File: src/rtl/trap_sequencer.sv
// Trap entry / mret return sequencer: arbitrates E/F exceptions and mret, then walks
// FLUSH -> CSR write -> REDIRECT -> BLANK, and owns the hart privilege register.
module trap_sequencer #(
    parameter logic [1:0] XLEN       = 2'd2,
    parameter logic [1:0] RESET_PRIV = 2'b11,
    localparam int        W          = 1 << (XLEN + 4)
) (
    input  logic         i_clk,
    input  logic         i_rst_n,
    input  logic [3:0]   i_exception_code_f,
    input  logic [W-1:0] i_pc_f,
    input  logic         i_kill_f,
    input  logic [3:0]   i_exception_code_e,
    input  logic [W-1:0] i_pc_e,
    input  logic [W-1:0] i_alu_out_e,
    input  logic         i_mret_e,
    input  logic [W-1:0] i_mtvec,
    input  logic [W-1:0] i_mepc,
    input  logic         i_mstatus_mie,
    input  logic         i_mstatus_mpie,
    input  logic [1:0]   i_mstatus_mpp,
    output logic         o_flush,
    output logic         o_stall,
    output logic         o_csr_we,
    output logic [W-1:0] o_mepc,
    output logic [W-1:0] o_mcause,
    output logic [W-1:0] o_mtval,
    output logic         o_mstatus_mie,
    output logic         o_mstatus_mpie,
    output logic [1:0]   o_mstatus_mpp,
    output logic         o_redirect_valid,
    output logic [W-1:0] o_redirect_pc,
    output logic         o_disable_exceptions_1cc,
    output logic [1:0]   o_current_privilege,
    output logic         o_busy
);
    localparam logic [3:0] NO_E                    = 4'd0;
    localparam logic [3:0] E_FETCH_ADDR_MISALIGNED = 4'd1;
    localparam logic [3:0] E_ILLEGAL_INSTR         = 4'd2;
    localparam logic [3:0] E_LOAD_ADDR_MISALIGNED  = 4'd3;
    localparam logic [3:0] E_LOAD_ACCESS_FAULT     = 4'd4;
    localparam logic [3:0] E_STORE_ADDR_MISALIGNED = 4'd5;
    localparam logic [3:0] E_STORE_ACCESS_FAULT    = 4'd6;
    localparam logic [3:0] E_ECALL                 = 4'd7;
    localparam logic [1:0] USER                    = 2'b00;
    localparam logic [1:0] MACHINE                 = 2'b11;

    typedef enum logic [2:0] {
        S_IDLE, S_FLUSH, S_CSR_WR, S_RET_WR, S_REDIRECT, S_BLANK
    } state_e;

    state_e       state_q, state_d;
    logic         is_ret_q;
    logic [3:0]   cause_q;
    logic [W-1:0] mepc_q, mtval_q;
    logic [1:0]   priv_q;

    logic         take, take_ret;
    logic [3:0]   code;
    logic [3:0]   cause_d;
    logic [W-1:0] pc_d, mtval_d;

    // Trigger arbitration: E exception > mret > unkilled F exception.
    always_comb begin
        take     = 1'b0;
        take_ret = 1'b0;
        code     = E_ILLEGAL_INSTR;
        pc_d     = i_pc_e;
        if (i_exception_code_e != NO_E) begin
            take = 1'b1;
            code = i_exception_code_e;
        end else if (i_mret_e) begin
            take     = 1'b1;
            take_ret = (priv_q == MACHINE);
        end else if (i_exception_code_f != NO_E && !i_kill_f) begin
            take = 1'b1;
            code = i_exception_code_f;
            pc_d = i_pc_f;
        end
        cause_d = 4'd2;
        mtval_d = '0;
        case (code)
            E_FETCH_ADDR_MISALIGNED: begin cause_d = 4'd0; mtval_d = i_pc_f;      end
            E_LOAD_ADDR_MISALIGNED:  begin cause_d = 4'd4; mtval_d = i_alu_out_e; end
            E_LOAD_ACCESS_FAULT:     begin cause_d = 4'd5; mtval_d = i_alu_out_e; end
            E_STORE_ADDR_MISALIGNED: begin cause_d = 4'd6; mtval_d = i_alu_out_e; end
            E_STORE_ACCESS_FAULT:    begin cause_d = 4'd7; mtval_d = i_alu_out_e; end
            E_ECALL:                 cause_d = {2'b10, priv_q};
            default:                 ;
        endcase
    end

    always_ff @(posedge i_clk or negedge i_rst_n) begin
        if (!i_rst_n) begin
            state_q  <= S_IDLE;
            is_ret_q <= 1'b0;
            cause_q  <= '0;
            mepc_q   <= '0;
            mtval_q  <= '0;
            priv_q   <= RESET_PRIV;
        end else begin
            state_q <= state_d;
            if (state_q == S_IDLE && take) begin
                is_ret_q <= take_ret;
                cause_q  <= cause_d;
                mepc_q   <= pc_d;
                mtval_q  <= mtval_d;
            end
            if (state_q == S_CSR_WR)      priv_q <= MACHINE;
            else if (state_q == S_RET_WR) priv_q <= i_mstatus_mpp;
        end
    end

    always_comb begin
        state_d = state_q;
        case (state_q)
            S_IDLE:     if (take) state_d = S_FLUSH;
            S_FLUSH:    state_d = is_ret_q ? S_RET_WR : S_CSR_WR;
            S_CSR_WR,
            S_RET_WR:   state_d = S_REDIRECT;
            S_REDIRECT: state_d = S_BLANK;
            default:    state_d = S_IDLE;
        endcase
    end

    always_comb begin
        o_flush                  = 1'b0;
        o_stall                  = 1'b0;
        o_csr_we                 = 1'b0;
        o_mepc                   = '0;
        o_mcause                 = '0;
        o_mtval                  = '0;
        o_mstatus_mie            = 1'b0;
        o_mstatus_mpie           = 1'b0;
        o_mstatus_mpp            = USER;
        o_redirect_valid         = 1'b0;
        o_redirect_pc            = '0;
        o_disable_exceptions_1cc = 1'b0;
        case (state_q)
            S_FLUSH: begin
                o_flush = 1'b1;
                o_stall = 1'b1;
            end
            S_CSR_WR: begin
                o_stall        = 1'b1;
                o_csr_we       = 1'b1;
                o_mepc         = mepc_q;
                o_mcause       = {{(W-4){1'b0}}, cause_q};
                o_mtval        = mtval_q;
                o_mstatus_mie  = 1'b0;
                o_mstatus_mpie = i_mstatus_mie;
                o_mstatus_mpp  = priv_q;
            end
            S_RET_WR: begin
                o_stall        = 1'b1;
                o_csr_we       = 1'b1;
                o_mepc         = i_mepc;
                o_mstatus_mie  = i_mstatus_mpie;
                o_mstatus_mpie = 1'b1;
                o_mstatus_mpp  = USER;
            end
            S_REDIRECT: begin
                o_flush          = 1'b1;
                o_stall          = 1'b1;
                o_redirect_valid = 1'b1;
                o_redirect_pc    = is_ret_q ? {i_mepc[W-1:2], 2'b00} : {i_mtvec[W-1:2], 2'b00};
            end
            S_BLANK:  o_disable_exceptions_1cc = 1'b1;
            default:  ;
        endcase
    end

    assign o_current_privilege = priv_q;
    assign o_busy              = (state_q != S_IDLE);

endmodule

File: config.mk
export PLATFORM = ihp-sg13g2
export DESIGN_NAME = trap_sequencer
export DESIGN_NICKNAME = d
export VERILOG_FILES = /design/src/rtl/trap_sequencer.sv
export SDC_FILE = /design/constraint.sdc
export NUM_CORES = 1
export LEC_CHECK = 0
export BUFFER_PORTS_ARGS = -buffer_cell sg13g2_buf_1
export CAP_MARGIN = 20
export CORE_MARGIN = 20
export CORE_UTILIZATION = 45
export DETAILED_ROUTE_END_ITERATION = 16
export PLACE_DENSITY = 0.78
export SYNTH_ARGS = -nofsm -noshare
export SYNTH_HDL_FRONTEND = slang
export SYNTH_SLANG_ARGS = --single-unit
File: constraint.sdc
create_clock -name i_clk -period 2.5 [get_ports i_clk]
set_input_delay 0.375 -clock i_clk [delete_from_list [all_inputs] [get_ports i_clk]]
set_output_delay 0.375 -clock i_clk [all_outputs]
set_load 0.01 [all_outputs]
File: ihp-sg13g2_excerpts/config.mk
# From ihp-sg13g2/config.mk (excerpt)
# A value set with ?= is a default, which the design's own settings replace.
export DONT_USE_CELLS += \
sg13g2_lgcp_1 \
sg13g2_sighold \
sg13g2_slgcp_1 \
sg13g2_dfrbp_2
export CORE_MARGIN ?= 17.5
export PLACE_DENSITY ?= 0.65
export MIN_ROUTING_LAYER    ?= Metal2
export MAX_ROUTING_LAYER    ?= Metal5
File: ihp-sg13g2_excerpts/tech.lef
# From ihp-sg13g2/lef/sg13g2_tech.lef (excerpt)
LAYER Metal1
  TYPE ROUTING ;
  DIRECTION HORIZONTAL ;
  PITCH 0.42 ;
  WIDTH 0.16 ;
END Metal1
LAYER Metal2
  TYPE ROUTING ;
  DIRECTION VERTICAL ;
  PITCH 0.48 ;
  WIDTH 0.20 ;
END Metal2
LAYER Metal3
  TYPE ROUTING ;
  DIRECTION HORIZONTAL ;
  PITCH 0.42 ;
  WIDTH 0.20 ;
END Metal3
LAYER Metal4
  TYPE ROUTING ;
  DIRECTION VERTICAL ;
  PITCH 0.48 ;
  WIDTH 0.20 ;
END Metal4
LAYER Metal5
  TYPE ROUTING ;
  DIRECTION HORIZONTAL ;
  PITCH 0.42 ;
  WIDTH 0.20 ;
END Metal5
# From ihp-sg13g2/lef/sg13g2_stdcell.lef (excerpt)
SITE CoreSite
  CLASS CORE ;
  SIZE 0.48 BY 3.78 ;
END CoreSite
File: ihp-sg13g2_excerpts/setRC.tcl
# From ihp-sg13g2/setRC.tcl (excerpt)
# Resistance in kohm and capacitance in pF, per um of wire. Final timing uses extracted values instead.
set_layer_rc -layer Metal2 -resistance 2.53519E-03 -capacitance 1.69121E-04
set_layer_rc -layer Metal3 -resistance 1.54329E-03 -capacitance 1.82832E-04
set_layer_rc -layer Metal4 -resistance 6.31424E-04 -capacitance 1.66454E-04
set_layer_rc -layer Metal5 -resistance 6.84051E-04 -capacitance 8.57431E-05
set_wire_rc -signal -resistance 2.07259E-03 -capacitance 1.73072E-04
set_wire_rc -clock -resistance 2.48603E-03 -capacitance 1.44812E-04
File: ihp-sg13g2_excerpts/cells.lib
/* Parts of the Liberty data used for synthesis and timing (excerpt, values as in the source).
   Cells: for some kinds of gate, the type with the most total area after synthesis (run 1). It also
   covers part of the worst setup path after synthesis (run 1). Delay tables are given for some arcs
   of that path. Where several tables fit an arc's edges, the slowest sets its delay; tables that
   set no delay on this path are left out. The other tables are samples, cut to their first index
   points. Other cells, attributes and tables are omitted. */
/* ihp-sg13g2/lib/sg13g2_stdcell_typ_1p20V_25C.lib */
library (sg13g2_stdcell_typ_1p20V_25C) {
  delay_model : table_lookup;
  capacitive_load_unit (1,pf);
  leakage_power_unit : "1pW";
  time_unit : "1ns";
  voltage_unit : "1V";
  input_threshold_pct_fall : 50;
  input_threshold_pct_rise : 50;
  nom_temperature : 25;
  nom_voltage : 1.2;
  output_threshold_pct_fall : 50;
  output_threshold_pct_rise : 50;
  slew_lower_threshold_pct_fall : 20;
  slew_lower_threshold_pct_rise : 20;
  slew_upper_threshold_pct_fall : 80;
  slew_upper_threshold_pct_rise : 80;
  operating_conditions (sg13g2_stdcell_typ_1p20V_25C) {
    process : 1;
    temperature : 25;
    voltage : 1.2;
  }
  lu_table_template (TIMING_DELAY_7x7ds1) {
    variable_1 : input_net_transition;
    variable_2 : total_output_net_capacitance;
  }
  power_lut_template (passive_POWER_7x1ds1) {
    variable_1 : input_transition_time;
  }
  cell (sg13g2_a21oi_1) {
    area : 9.072;
    cell_leakage_power : 114.477;
    pin (Y) {
      direction : "output";
      function : "!((A1*A2)+B1)";
    }
    pin (A1) {
      direction : "input";
      capacitance : 0.00301392;
    }
    pin (A2) {
      direction : "input";
      capacitance : 0.00304949;
    }
    pin (B1) {
      direction : "input";
      capacitance : 0.00287829;
    }
  }
  cell (sg13g2_and2_1) {
    area : 9.072;
    cell_leakage_power : 137.61;
    pin (X) {
      direction : "output";
      function : "(A*B)";
    }
    pin (A) {
      direction : "input";
      capacitance : 0.00254256;
    }
    pin (B) {
      direction : "input";
      capacitance : 0.00253612;
    }
  }
  cell (sg13g2_buf_1) {
    area : 7.2576;
    cell_leakage_power : 110.317;
    pin (X) {
      direction : "output";
      function : "A";
    }
    pin (A) {
      direction : "input";
      capacitance : 0.00226339;
    }
  }
  cell (sg13g2_dfrbpq_1) {
    area : 48.9888;
    cell_leakage_power : 510.516;
    pin (Q) {
      direction : "output";
      function : "IQ";
    }
    pin (CLK) {
      direction : "input";
      capacitance : 0.00276968;
      internal_power () {
        rise_power (passive_POWER_7x1ds1) {
          index_1 ("0.0186, 0.0966");
          values ( \
            "0.0110468, 0.0106605" \
          );
        }
      }
    }
    pin (D) {
      direction : "input";
      capacitance : 0.00141962;
    }
    pin (RESET_B) {
      direction : "input";
      capacitance : 0.00508666;
    }
    ff (IQ,IQN) {
      clear : "RESET_B'";
      clocked_on : "CLK";
      next_state : "D";
    }
  }
  cell (sg13g2_mux2_1) {
    area : 18.144;
    cell_leakage_power : 246.339;
    pin (X) {
      direction : "output";
      function : "(!S*A0)+(S*A1)";
      timing () {
        related_pin : "S";
        timing_sense : negative_unate;
        timing_type : combinational;
        when : "(A0 * !A1)";
        cell_fall (TIMING_DELAY_7x7ds1) {
          index_1 ("0.0186, 0.0966, 0.174, 0.3294, 0.6408, 1.263, 2.5074");
          index_2 ("0.001, 0.0234, 0.039, 0.0648, 0.108, 0.18, 0.3");
          values ( \
            "0.138607, 0.204684, 0.240811, 0.299048, 0.395457, 0.555442, 0.821987", \
            "0.171992, 0.237997, 0.274246, 0.332492, 0.428918, 0.58914, 0.855724", \
            "0.193266, 0.259153, 0.295551, 0.353757, 0.450214, 0.610351, 0.876965", \
            "0.223782, 0.289763, 0.326061, 0.384371, 0.480781, 0.640974, 0.90745", \
            "0.268417, 0.334422, 0.370815, 0.429111, 0.525507, 0.685743, 0.952196", \
            "0.330238, 0.396961, 0.433315, 0.491585, 0.588106, 0.748273, 1.01484", \
            "0.412935, 0.481315, 0.517845, 0.576458, 0.672935, 0.833431, 1.0999" \
          );
        }
      }
    }
    pin (A0) {
      direction : "input";
      capacitance : 0.00278055;
    }
    pin (A1) {
      direction : "input";
      capacitance : 0.00288461;
    }
    pin (S) {
      direction : "input";
      capacitance : 0.00505031;
    }
  }
  cell (sg13g2_o21ai_1) {
    area : 9.072;
    pin (Y) {
      direction : "output";
      function : "!((A1+A2)*B1)";
      timing () {
        related_pin : "B1";
        timing_sense : negative_unate;
        timing_type : combinational;
        when : "(!A1 * A2)";
        cell_rise (TIMING_DELAY_7x7ds1) {
          index_1 ("0.0186, 0.0966, 0.174, 0.3294, 0.6408, 1.263, 2.5074");
          index_2 ("0.001, 0.0234, 0.039, 0.0648, 0.108, 0.18, 0.3");
          values ( \
            "0.0262113, 0.103863, 0.156151, 0.242507, 0.386914, 0.627693, 1.0289", \
            "0.049992, 0.147256, 0.200681, 0.287231, 0.43188, 0.672791, 1.0747", \
            "0.0625123, 0.18345, 0.241251, 0.329751, 0.474512, 0.715363, 1.11694", \
            "0.0802571, 0.241576, 0.311932, 0.411152, 0.56194, 0.803997, 1.20556", \
            "0.103777, 0.328262, 0.421662, 0.547293, 0.722422, 0.979961, 1.38616", \
            "0.13537, 0.446501, 0.576663, 0.744918, 0.972709, 1.28196, 1.72688", \
            "0.176977, 0.604649, 0.788552, 1.02673, 1.33513, 1.7471, 2.29607" \
          );
        }
      }
    }
    pin (A1) {
      direction : "input";
      capacitance : 0.00337155;
    }
    pin (A2) {
      direction : "input";
      capacitance : 0.0033406;
    }
    pin (B1) {
      direction : "input";
      capacitance : 0.00320963;
    }
  }
}
# Use of the excerpt's cells after synthesis (run 1)

Cells by type:

| cell type        | number | total area (sq um) |
|---|---|---|
| dfrbpq_1         | 138    | 6760.5 |
| mux2_1           | 196    | 3556.2 |
| and2_1           | 195    | 1769.0 |
| a21oi_1          | 130    | 1179.4 |
| buf_1            | 139    | 1008.8 |
| o21ai_1          | 7      | 63.5 |
| other types (22) | 484    | 4472.5 |
| all cells        | 1289   | 18809.8 |

# Cell delays on the worst setup path before layout (run 1)

No wires, ideal clock.

Path type: input port to flip-flop
Arrival at the input port: 0.3750 ns

Arcs:

| cell type | timing arc | edges      | slew at the input (ns) | fanout | load (pF) | cell delay (ns) | arrival at the output (ns) |
|---|---|---|---|---|---|---|---|
| buf_1     | A->X       | fall->fall | 0.0000                 | 6      | 0.0203    | 0.0922          | 0.4672 |
| nor4_1    | A->Y       | fall->rise | 0.0706                 | 1      | 0.0031    | 0.1575          | 0.6247 |
| a22oi_1   | B2->Y      | rise->fall | 0.1180                 | 1      | 0.0026    | 0.0720          | 0.6968 |
| buf_2     | A->X       | fall->fall | 0.0615                 | 4      | 0.0102    | 0.0934          | 0.7902 |
| o21ai_1   | B1->Y      | fall->rise | 0.0303                 | 3      | 0.0111    | 0.0662          | 0.8564 |
| mux2_1    | S->X       | rise->fall | 0.1446                 | 2      | 0.0110    | 0.2146          | 1.0710 |
| buf_8     | A->X       | fall->fall | 0.0583                 | 10     | 0.0559    | 0.1014          | 1.1725 |
| buf_8     | A->X       | fall->fall | 0.0373                 | 10     | 0.0272    | 0.0812          | 1.2537 |
| a21o_1    | A1->X      | fall->fall | 0.0264                 | 1      | 0.0014    | 0.0962          | 1.3500 |

Arrival time: 1.3500 ns
Required time: 2.3811 ns
Setup slack: 1.0312 ns

==> results of run 1 <==
power breakdown:
group	internal [W]	switching (W)
logic	0.00216	0.00202
registers	0.00449	0.000389
clock network	0.00191	0.000830
final cells by class:
class | count | area, sq um
clock inverter | 10 | 54.4
sequential | 138 | 6760
timing repair buffer | 726 | 5340
inverter | 73 | 397
multi-input combinational | 900 | 10100
tie | 62 | 450
clock buffer | 49 | 1500
fill | 2203 | 16300
worst max-delay path by stage:
stage / end / slack, ps / depth (start not counted)
after floorplan: mtval_q[13]$_DFFE_PN0P_ / 1030 / 9
after global placement: mtval_q[10]$_DFFE_PN0P_ / 400 / 9
after detailed placement: mtval_q[10]$_DFFE_PN0P_ / 350 / 9
after CTS: o_mtval[45] / 290 / 7
after global routing: o_mtval[39] / 160 / 7
final: o_mtval[39] / 340 / 7
routing by layer:
metal   wire [um]  share of wire
Metal3      26900           0.44
Metal5         20        0.00033
Metal2      30900           0.51
Metal4       2640          0.044
cells by family after synthesis:
kind of cell / Yosys count / share of synthesized area
AND/OR/NAND/NOR: 499 / 0.236
buffers and inverters: 250 / 0.103
AO/OA/AOI/OAI: 205 / 0.112
multiplexers: 196 / 0.189
flip-flops: 138 / 0.359
other: 1 / 0.000386
metrics by stage:
step | setup WS (ps) | instance area (sq um)
final | 341 | 24600
after global routing | 156 | 24600
after CTS | 290 | 24600
after detailed placement | 351 | 23000
after global placement | 404 | 23000
after floorplan | 1030 | 19300
state kept, by name, summed over array words and instances, names as in the netlist:
register             flops
mepc_q                  64
mtval_q                 64
cause_q                  4
is_ret_q                 1
o_current_privilege      2
state_q                  3
worst reg2reg max path, stage delays in order, from the launching register on:
cell and delay (ps):
dfrbpq_1 220, or3_1 220, a21oi_1 340, buf_4 240, buf_1 190, buf_1 230
mux2_1 210, a21o_1 110
layout by cell type, fill, tap and decap left out, drive strengths merged:
cell	netlist	final
and3	2	2
a21o	66	66
mux2	196	196
nand2	69	69
nand4	2	2
nand3b	2	2
a21oi	130	130
or4	1	1
o21ai	7	7
or3	2	2
tielo	1	62
nand2b	68	68
nand3	4	4
and2	195	195
a221oi	1	1
buf	177	775
nor2	76	76
inv	73	83
nor4	67	67
nor3	6	6
nor2b	4	4
dfrbpq	138	138
or2	1	1
a22oi	1	1
==> qor.csv, run 1 <==
metric,value,unit
Leak,1160,nW
outcome,"complete, but fails checks",
CP dominant cell by count,buf_1,
first-pass GRT wire length,86400,um
Tot Pwr,0.0118,W
die width,244,um
Rel. slew slack,0.826,
Tcrit/Tclk final,0.864,
failing checks,fanout limit,
Worst Hold Endpoint,o_current_privilege[1]$_DFFE_PN1P_,
Worst Skew,6.92,ps
I/O Buffers,539,
Die Y,244,um
Yosys warning count,1,
P per Cell Area,480,nW/um^2
Final Max Tran Viols,0,
Slew @ Worst Pin,437,ps
ys flop type,dfrbpq_1,
Crit-path slowest cell,nand2b_1,
Final nets,2286,
CTS tree,done,
detailed-route via count,11100,
kind of critical path,flip-flop to output pin,
FF-to-FF Start,state_q[0]$_DFFE_PN0P_,
VDD IR max,0.0109,V
hold slack,238,ps
Crit Path Max Fanout,8,
TNS Setup,0,ps
Worst Setup End Kind,output pin,
Metal4 GRT Util,0.00280,
Metal3 GRT Util,0.203,
synth top area cells,"dfrbpq_1 (36%), mux2_1 (19%), and2_1 (9.4%)",
clock latency on the worst-skew pair,370,ps
Worst Hold Path Cells,3,
Fin. Hold Viols,0,
r2r setup slk,640,ps
synth cell count leaders,"mux2_1 (196), and2_1 (195), buf_1 (139)",
RSZ-0062 raised after global routing,no,
initial antenna violation count,0,
post-synth top area cell,dfrbpq_1,
Buffers & Inverters on Critical Path,4,
Finished Layout Cells,1958,
Setup crit start kind,flip-flop,
GR Metal2 Demand/Resource,0.321,
Crit. Startpoint,state_q[1]$_DFFE_PN0P_,
Worst Path Required,2120,ps
hold_buf cts,0,
die area,59800,sq um
top-count cell post-synth,mux2_1,
IO Count,604,
Area Overhead vs Synth,30.8,%
vias per cell,5.69,
post-synthesis register bit count,138,
delay of the slowest critical-path stage,240,ps
sequential area share after synthesis,0.359,
DR iter-0 viols,646,
largest net degree at the start of global routing,17,
"CP delay by family, top",buffers and inverters,
vias in the first global route,11400,
number of remaining DRC errors,0,
Crit Reg-Reg Endpoint,mtval_q[10]$_DFFE_PN0P_,
Max Root-Sink Buffers,3,
row cnt,53,
WP data arrival,1780,ps
routed wire length,60500,um
drt wl/cell,30.9,um
root buf cell,buf_8,
gpl congestion,0.601,
GRT Overall Usage,0.128,
share of post-route cells with drive strength above 1,0.0342,
number of antenna repair diodes,0,
Core ar.,40900,sq um
Clock transition at path regs,30,ps
Final min period,2160,ps
CTS Buf Count,49,
Final Util,0.602,
Detailed Place HPWL,51700,um
Setup Buffers After CTS,0,
total grt overflow,0,
Taps Inserted,0,
Post-DRT Antenna Nets,0,
Mapped Area,18800,sq um
CTS Sinks,138,
hold_sp,i_mstatus_mpp[1],
post_cts resized,0,
Max-Cap Viols,0,
Yosys top cell area share,0.359,
HP Class,input port to flip-flop,
R2R depth,7,
Initial Utilization,0.460,
placed insts,1899,
max-fanout violation count,1,
Syn Area/Cell,14.6,sq um
first-pass iteration count of the detailed router,5,
H-tree lvl count,5,
Syn Inst Count,1289,
f_max,0.463,GHz
"Distinct cells, synth",28,
GR peak layer,Metal2,
Finish-stage setup viols,0,
CP cell instances,nand2b_1 > nor2_1 > buf_1 > buf_1 > buf_1 > and2_1 > buf_1,
No activity file was read; power rests on OpenSTA's default activity.
==> run 2: changes to the inputs <==
CORE_UTILIZATION = 52   (was 45)
PLACE_DENSITY = default   (was 0.78)
PLACE_DENSITY_LB_ADDON = 0.3   (was default)
SLEW_MARGIN = 20   (was default)
==> qor.csv, run 2 (synthesis results as in run 1) <==
metric,value,unit
first-pass GRT wire length,86800,um
hold_buf cts,0,
Detailed Place HPWL,52000,um
Area Overhead vs Synth,31.1,%
GRT Overall Usage,0.146,
Core ar.,35100,sq um
I/O Buffers,539,
WP data arrival,1840,ps
combinational power share,0.357,
"leading cell type in the layout, fill and taps excluded",buf_1,
share of post-route cells with drive strength above 1,0.0352,
FILL cells,1723,
Leak,812,nW
total grt overflow,0,
Crit Path Max Fanout,8,
kind of critical path,flip-flop to output pin,
"commonest cells after routing, fill and taps aside","buf_1 (712), mux2_1 (196), and2_1 (195), dfrbpq_1 (138), a21oi_1 (130)",
Die Y,230,um
vias in the first global route,11400,
Worst Skew,7.31,ps
failing checks,fanout limit,
CTS tree,done,
f_max,0.452,GHz
Final min period,2210,ps
Finish-stage setup viols,0,
sequential share of power,0.413,
CTS Buf Count,49,
H-tree lvl count,5,
TNS Setup,0,ps
Worst Path Required,2120,ps
root buf cell,buf_8,
HP Class,input port to flip-flop,
routed wl Metal4,2520,um
DR iter-0 viols,743,
CP dominant cell by count,buf_1,
Tot Pwr,0.0118,W
Finished Layout Cells,1961,
Fin. Hold Viols,0,
Slew @ Worst Pin,442,ps
Crit-path slowest cell,nand2b_1,
largest net degree at the start of global routing,17,
clock latency on the worst-skew pair,370,ps
first-pass iteration count of the detailed router,4,
delay of the slowest critical-path stage,280,ps
"CP delay by family, top",buffers and inverters,
Worst Setup End Kind,output pin,
IO Count,604,
NetSw,0.00324,W
clock network power share,0.230,
P_int,0.00860,W
CTS Sinks,138,
outcome,"complete, but fails checks",
Max Root-Sink Buffers,3,
routed wire length,60700,um
switching part of the total,0.274,
P per Cell Area,480,nW/um^2
Post-DRT Antenna Nets,0,
Taps Inserted,0,
Tcrit/Tclk final,0.885,
WL Metal2,31100,um
Max-Cap Viols,0,
die area,53000,sq um
CP cell instances,nand2b_1 > nor2_2 > buf_1 > buf_1 > buf_1 > and2_1 > buf_1,
gpl congestion,0.629,
drt wl/cell,30.9,um
biggest regs,"mepc_q (64), mtval_q (64), cause_q (4)",
initial antenna violation count,0,
number of antenna repair diodes,0,
WL Metal3,27100,um
Clock transition at path regs,20,ps
die width,230,um
number of remaining DRC errors,0,
Initial Utilization,0.536,
vias per cell,5.71,
placed insts,1902,
Buffers & Inverters on Critical Path,4,
detailed-route via count,11200,
VDD IR max,0.0110,V
max-fanout violation count,1,
Final nets,2289,
Rel. slew slack,0.824,
row cnt,49,
Final Max Tran Viols,0,
RSZ-0062 raised after global routing,no,
Setup crit start kind,flip-flop,
## run 2: power by group through the flow
| stage | Clock (W) | Sequential, W | Combinational [W] |
|---|---|---|---|
| final | 0.00273 | 0.00489 | 0.00422 |
| after floorplan | 0 | 0.00474 | 0.00297 |
| after global placement | 0 | 0.00487 | 0.00408 |
| after global routing | 0.00285 | 0.00497 | 0.00460 |
| after CTS | 0.00274 | 0.00489 | 0.00420 |
| after detailed placement | 0 | 0.00490 | 0.00418 |
## run 2: routing by layer
layer,GRT usage,share of wire,vias up
Metal4,0.00333,0.042,0
Metal5,0,0,-
Metal1,-,-,5635
Metal3,0.227,0.45,356
Metal2,0.368,0.51,5205
## run 2: layout make-up
cell class                      instances  area (sq um)  area share
Clock buffer                           49          1500      0.0610
Clock inverter                         10          54.4     0.00221
Inverter                               73           397      0.0161
Multi-Input combinational cell        900         10100       0.410
Sequential cell                       138          6760       0.274
Tie cell                               62           450      0.0182
Timing Repair Buffer                  729          5390       0.218
## run 2: final timing paths
kind                                   startpoint                                 end  slack (ps)  cells past startpoint
hold reg to reg            state_q[1]$_DFFE_PN0P_              state_q[0]$_DFFE_PN0P_         290                      1
min in group asynchronous                 i_rst_n             mtval_q[26]$_DFFE_PN0P_         390                      1
hold / removal                   i_mstatus_mpp[0]  o_current_privilege[0]$_DFFE_PN1P_         210                      3
max in group asynchronous                 i_rst_n             mtval_q[57]$_DFFE_PN0P_        1440                      4
setup reg to reg           state_q[0]$_DFFE_PN0P_              mtval_q[5]$_DFFE_PN0P_         710                      7
setup / recovery           state_q[2]$_DFFE_PN0P_                          o_mtval[8]         290                      7
## run 2: metrics by stage
stage	hold WS, ps	setup slack (ps)	utilization	instance area, sq um
after global placement	283	460	0.658	23100
after floorplan	259	1030	-	19300
after CTS	198	134	0.702	24700
after detailed placement	285	402	0.658	23100
final	212	288	0.702	24700
after global routing	197	94.1	0.702	24700
## run 2: what timing repair did
action	in CTS	in global routing
gates resized for setup	0	1
setup buffers	0	0
endpoints found under the setup margin	0	12
## run 2: worst register-to-register path: stages, from the launching register on
cell and delay [ps]:
dfrbpq_1 220, or3_1 210, a21oi_1 370, buf_2 230
buf_2 150, buf_1 190, mux2_1 200, a21o_1 110
==> run 3: changes to the inputs <==
CORE_UTILIZATION = 38   (was 52)
==> qor.csv, run 3 (synthesis results as in run 1) <==
metric,value,unit
Crit Path Max Fanout,8,
root buf cell,buf_8,
post-route cell area,24700,sq um
Crit-path slowest cell,nor2_1,
Detailed Place HPWL,53900,um
initial antenna violation count,0,
TNS Setup,0,ps
f_max,0.457,GHz
Finish-stage setup viols,0,
first-pass iteration count of the detailed router,4,
die width,262,um
CTS Buf Count,49,
Worst Setup End Kind,output pin,
Slew @ Worst Pin,424,ps
routed wire length,63600,um
CTS Sinks,138,
Initial Utilization,0.386,
routed wl Metal4,1960,um
Die Y,262,um
number of antenna repair diodes,0,
Fin. Hold Viols,0,
RSZ-0062 raised after global routing,no,
Buffers & Inverters on Critical Path,3,
H-tree lvl count,5,
Core ar.,48700,sq um
r2r setup slk,800,ps
detailed-route via count,11100,
Worst Path Required,2120,ps
Final nets,2296,
IO Count,604,
share of post-route cells with drive strength above 1,0.0386,
Max-Cap Viols,0,
"leading cell type in the layout, fill and taps excluded",buf_1,
total grt overflow,0,
gpl congestion,0.610,
Final Max Tran Viols,0,
Rel. slew slack,0.831,
DR iter-0 viols,567,
outcome,"complete, but fails checks",
Final min period,2190,ps
Tcrit/Tclk final,0.875,
vias per cell,5.66,
number of remaining DRC errors,0,
CP dominant cell by count,buf_1,
row cnt,58,
vias in the first global route,11500,
VDD IR max,0.00873,V
placed insts,1909,
Post-DRT Antenna Nets,0,
biggest regs,"mepc_q (64), mtval_q (64), cause_q (4)",
Finished Layout Cells,1968,
post_cts resized,0,
"CP delay by family, top",simple AND/OR/NAND/NOR gates,
"commonest cells after routing, fill and taps aside","buf_1 (711), mux2_1 (196), and2_1 (195), dfrbpq_1 (138), a21oi_1 (130)",
CP cell instances,nand2b_1 > nor2_1 > buf_1 > buf_1 > and2_1 > buf_1,
Leak,1620,nW
max-fanout violation count,1,
P per Cell Area,482,nW/um^2
placed cell areas,23200,sq um
largest net degree at the start of global routing,17,
I/O Buffers,539,
WL Metal3,28800,um
die area,68900,sq um
Area Overhead vs Synth,31.5,%
Clock transition at path regs,30,ps
Max Root-Sink Buffers,3,
WL Metal2,32800,um
HP Class,input port to flip-flop,
CTS tree,done,
FILL cells,2941,
Setup crit start kind,flip-flop,
Taps Inserted,0,
GRT Overall Usage,0.116,
hold_buf cts,0,
drt wl/cell,32.3,um
failing checks,fanout limit,
clock latency on the worst-skew pair,370,ps
delay of the slowest critical-path stage,360,ps
kind of critical path,flip-flop to output pin,
WP data arrival,1810,ps
Worst Skew,6.16,ps
first-pass GRT wire length,89900,um
Setup Buffers After CTS,0,
-- run 3: changes by cell type in the layout (fill, tap and decap cells not counted), sizes merged --
cell	before	now
buf	778	785
-- run 3: cell type report --
cell class              instances  area (sq um)  share of cell area
inverters                      73           397              0.0161
clock inverters                10          54.4             0.00220
flip-flops and latches        138          6760               0.273
multi-input cells             900         10100               0.408
repair buffers                736          5470               0.221
tie cells                      62           450              0.0182
clock buffers                  49          1500              0.0608
-- run 3: routing by layer --
layer	up-vias	GRT usage	part of all wire
Metal4	4	0.00239	0.031
Metal2	5228	0.284	0.52
Metal3	263	0.189	0.45
Metal1	5643	-	-
Metal5	-	0	0.00016
-- run 3: report_power, final --
| part | switching (W) | internal (W) |
|---|---|---|
| clock network | 0.000863 | 0.00191 |
| logic | 0.00206 | 0.00221 |
| registers | 0.000374 | 0.00449 |
| total | 0.00330 | 0.00861 |
-- run 3: path summary, 6_finish.rpt --
kind	start	endpoint	depth (start not counted)
setup / recovery	state_q[2]$_DFFE_PN0P_	o_mtval[46]	6
hold / removal	i_mstatus_mpp[0]	o_current_privilege[0]$_DFFE_PN1P_	3
setup reg to reg	state_q[2]$_DFFE_PN0P_	mtval_q[33]$_DFFE_PN0P_	7
hold reg to reg	state_q[1]$_DFFE_PN0P_	state_q[0]$_DFFE_PN0P_	1
max in group asynchronous	i_rst_n	mtval_q[40]$_DFFE_PN0P_	4
min in group asynchronous	i_rst_n	mtval_q[3]$_DFFE_PN0P_	1
-- run 3: per-stage QoR --
stage,hold WS (ps),power (W),util,setup slack [ps]
floorplan,259,0.00771,-,1030
CTS,173,0.0120,0.508,235
finish,196,0.0119,0.508,311
global route,163,0.0125,0.508,81.1
global placement,275,0.00906,0.476,476
detailed placement,285,0.00915,0.476,449
-- run 3: worst min-delay path, stage by stage --
cell and delay (ps):
buf_1 50, nand3b_1 70, o21ai_1 40
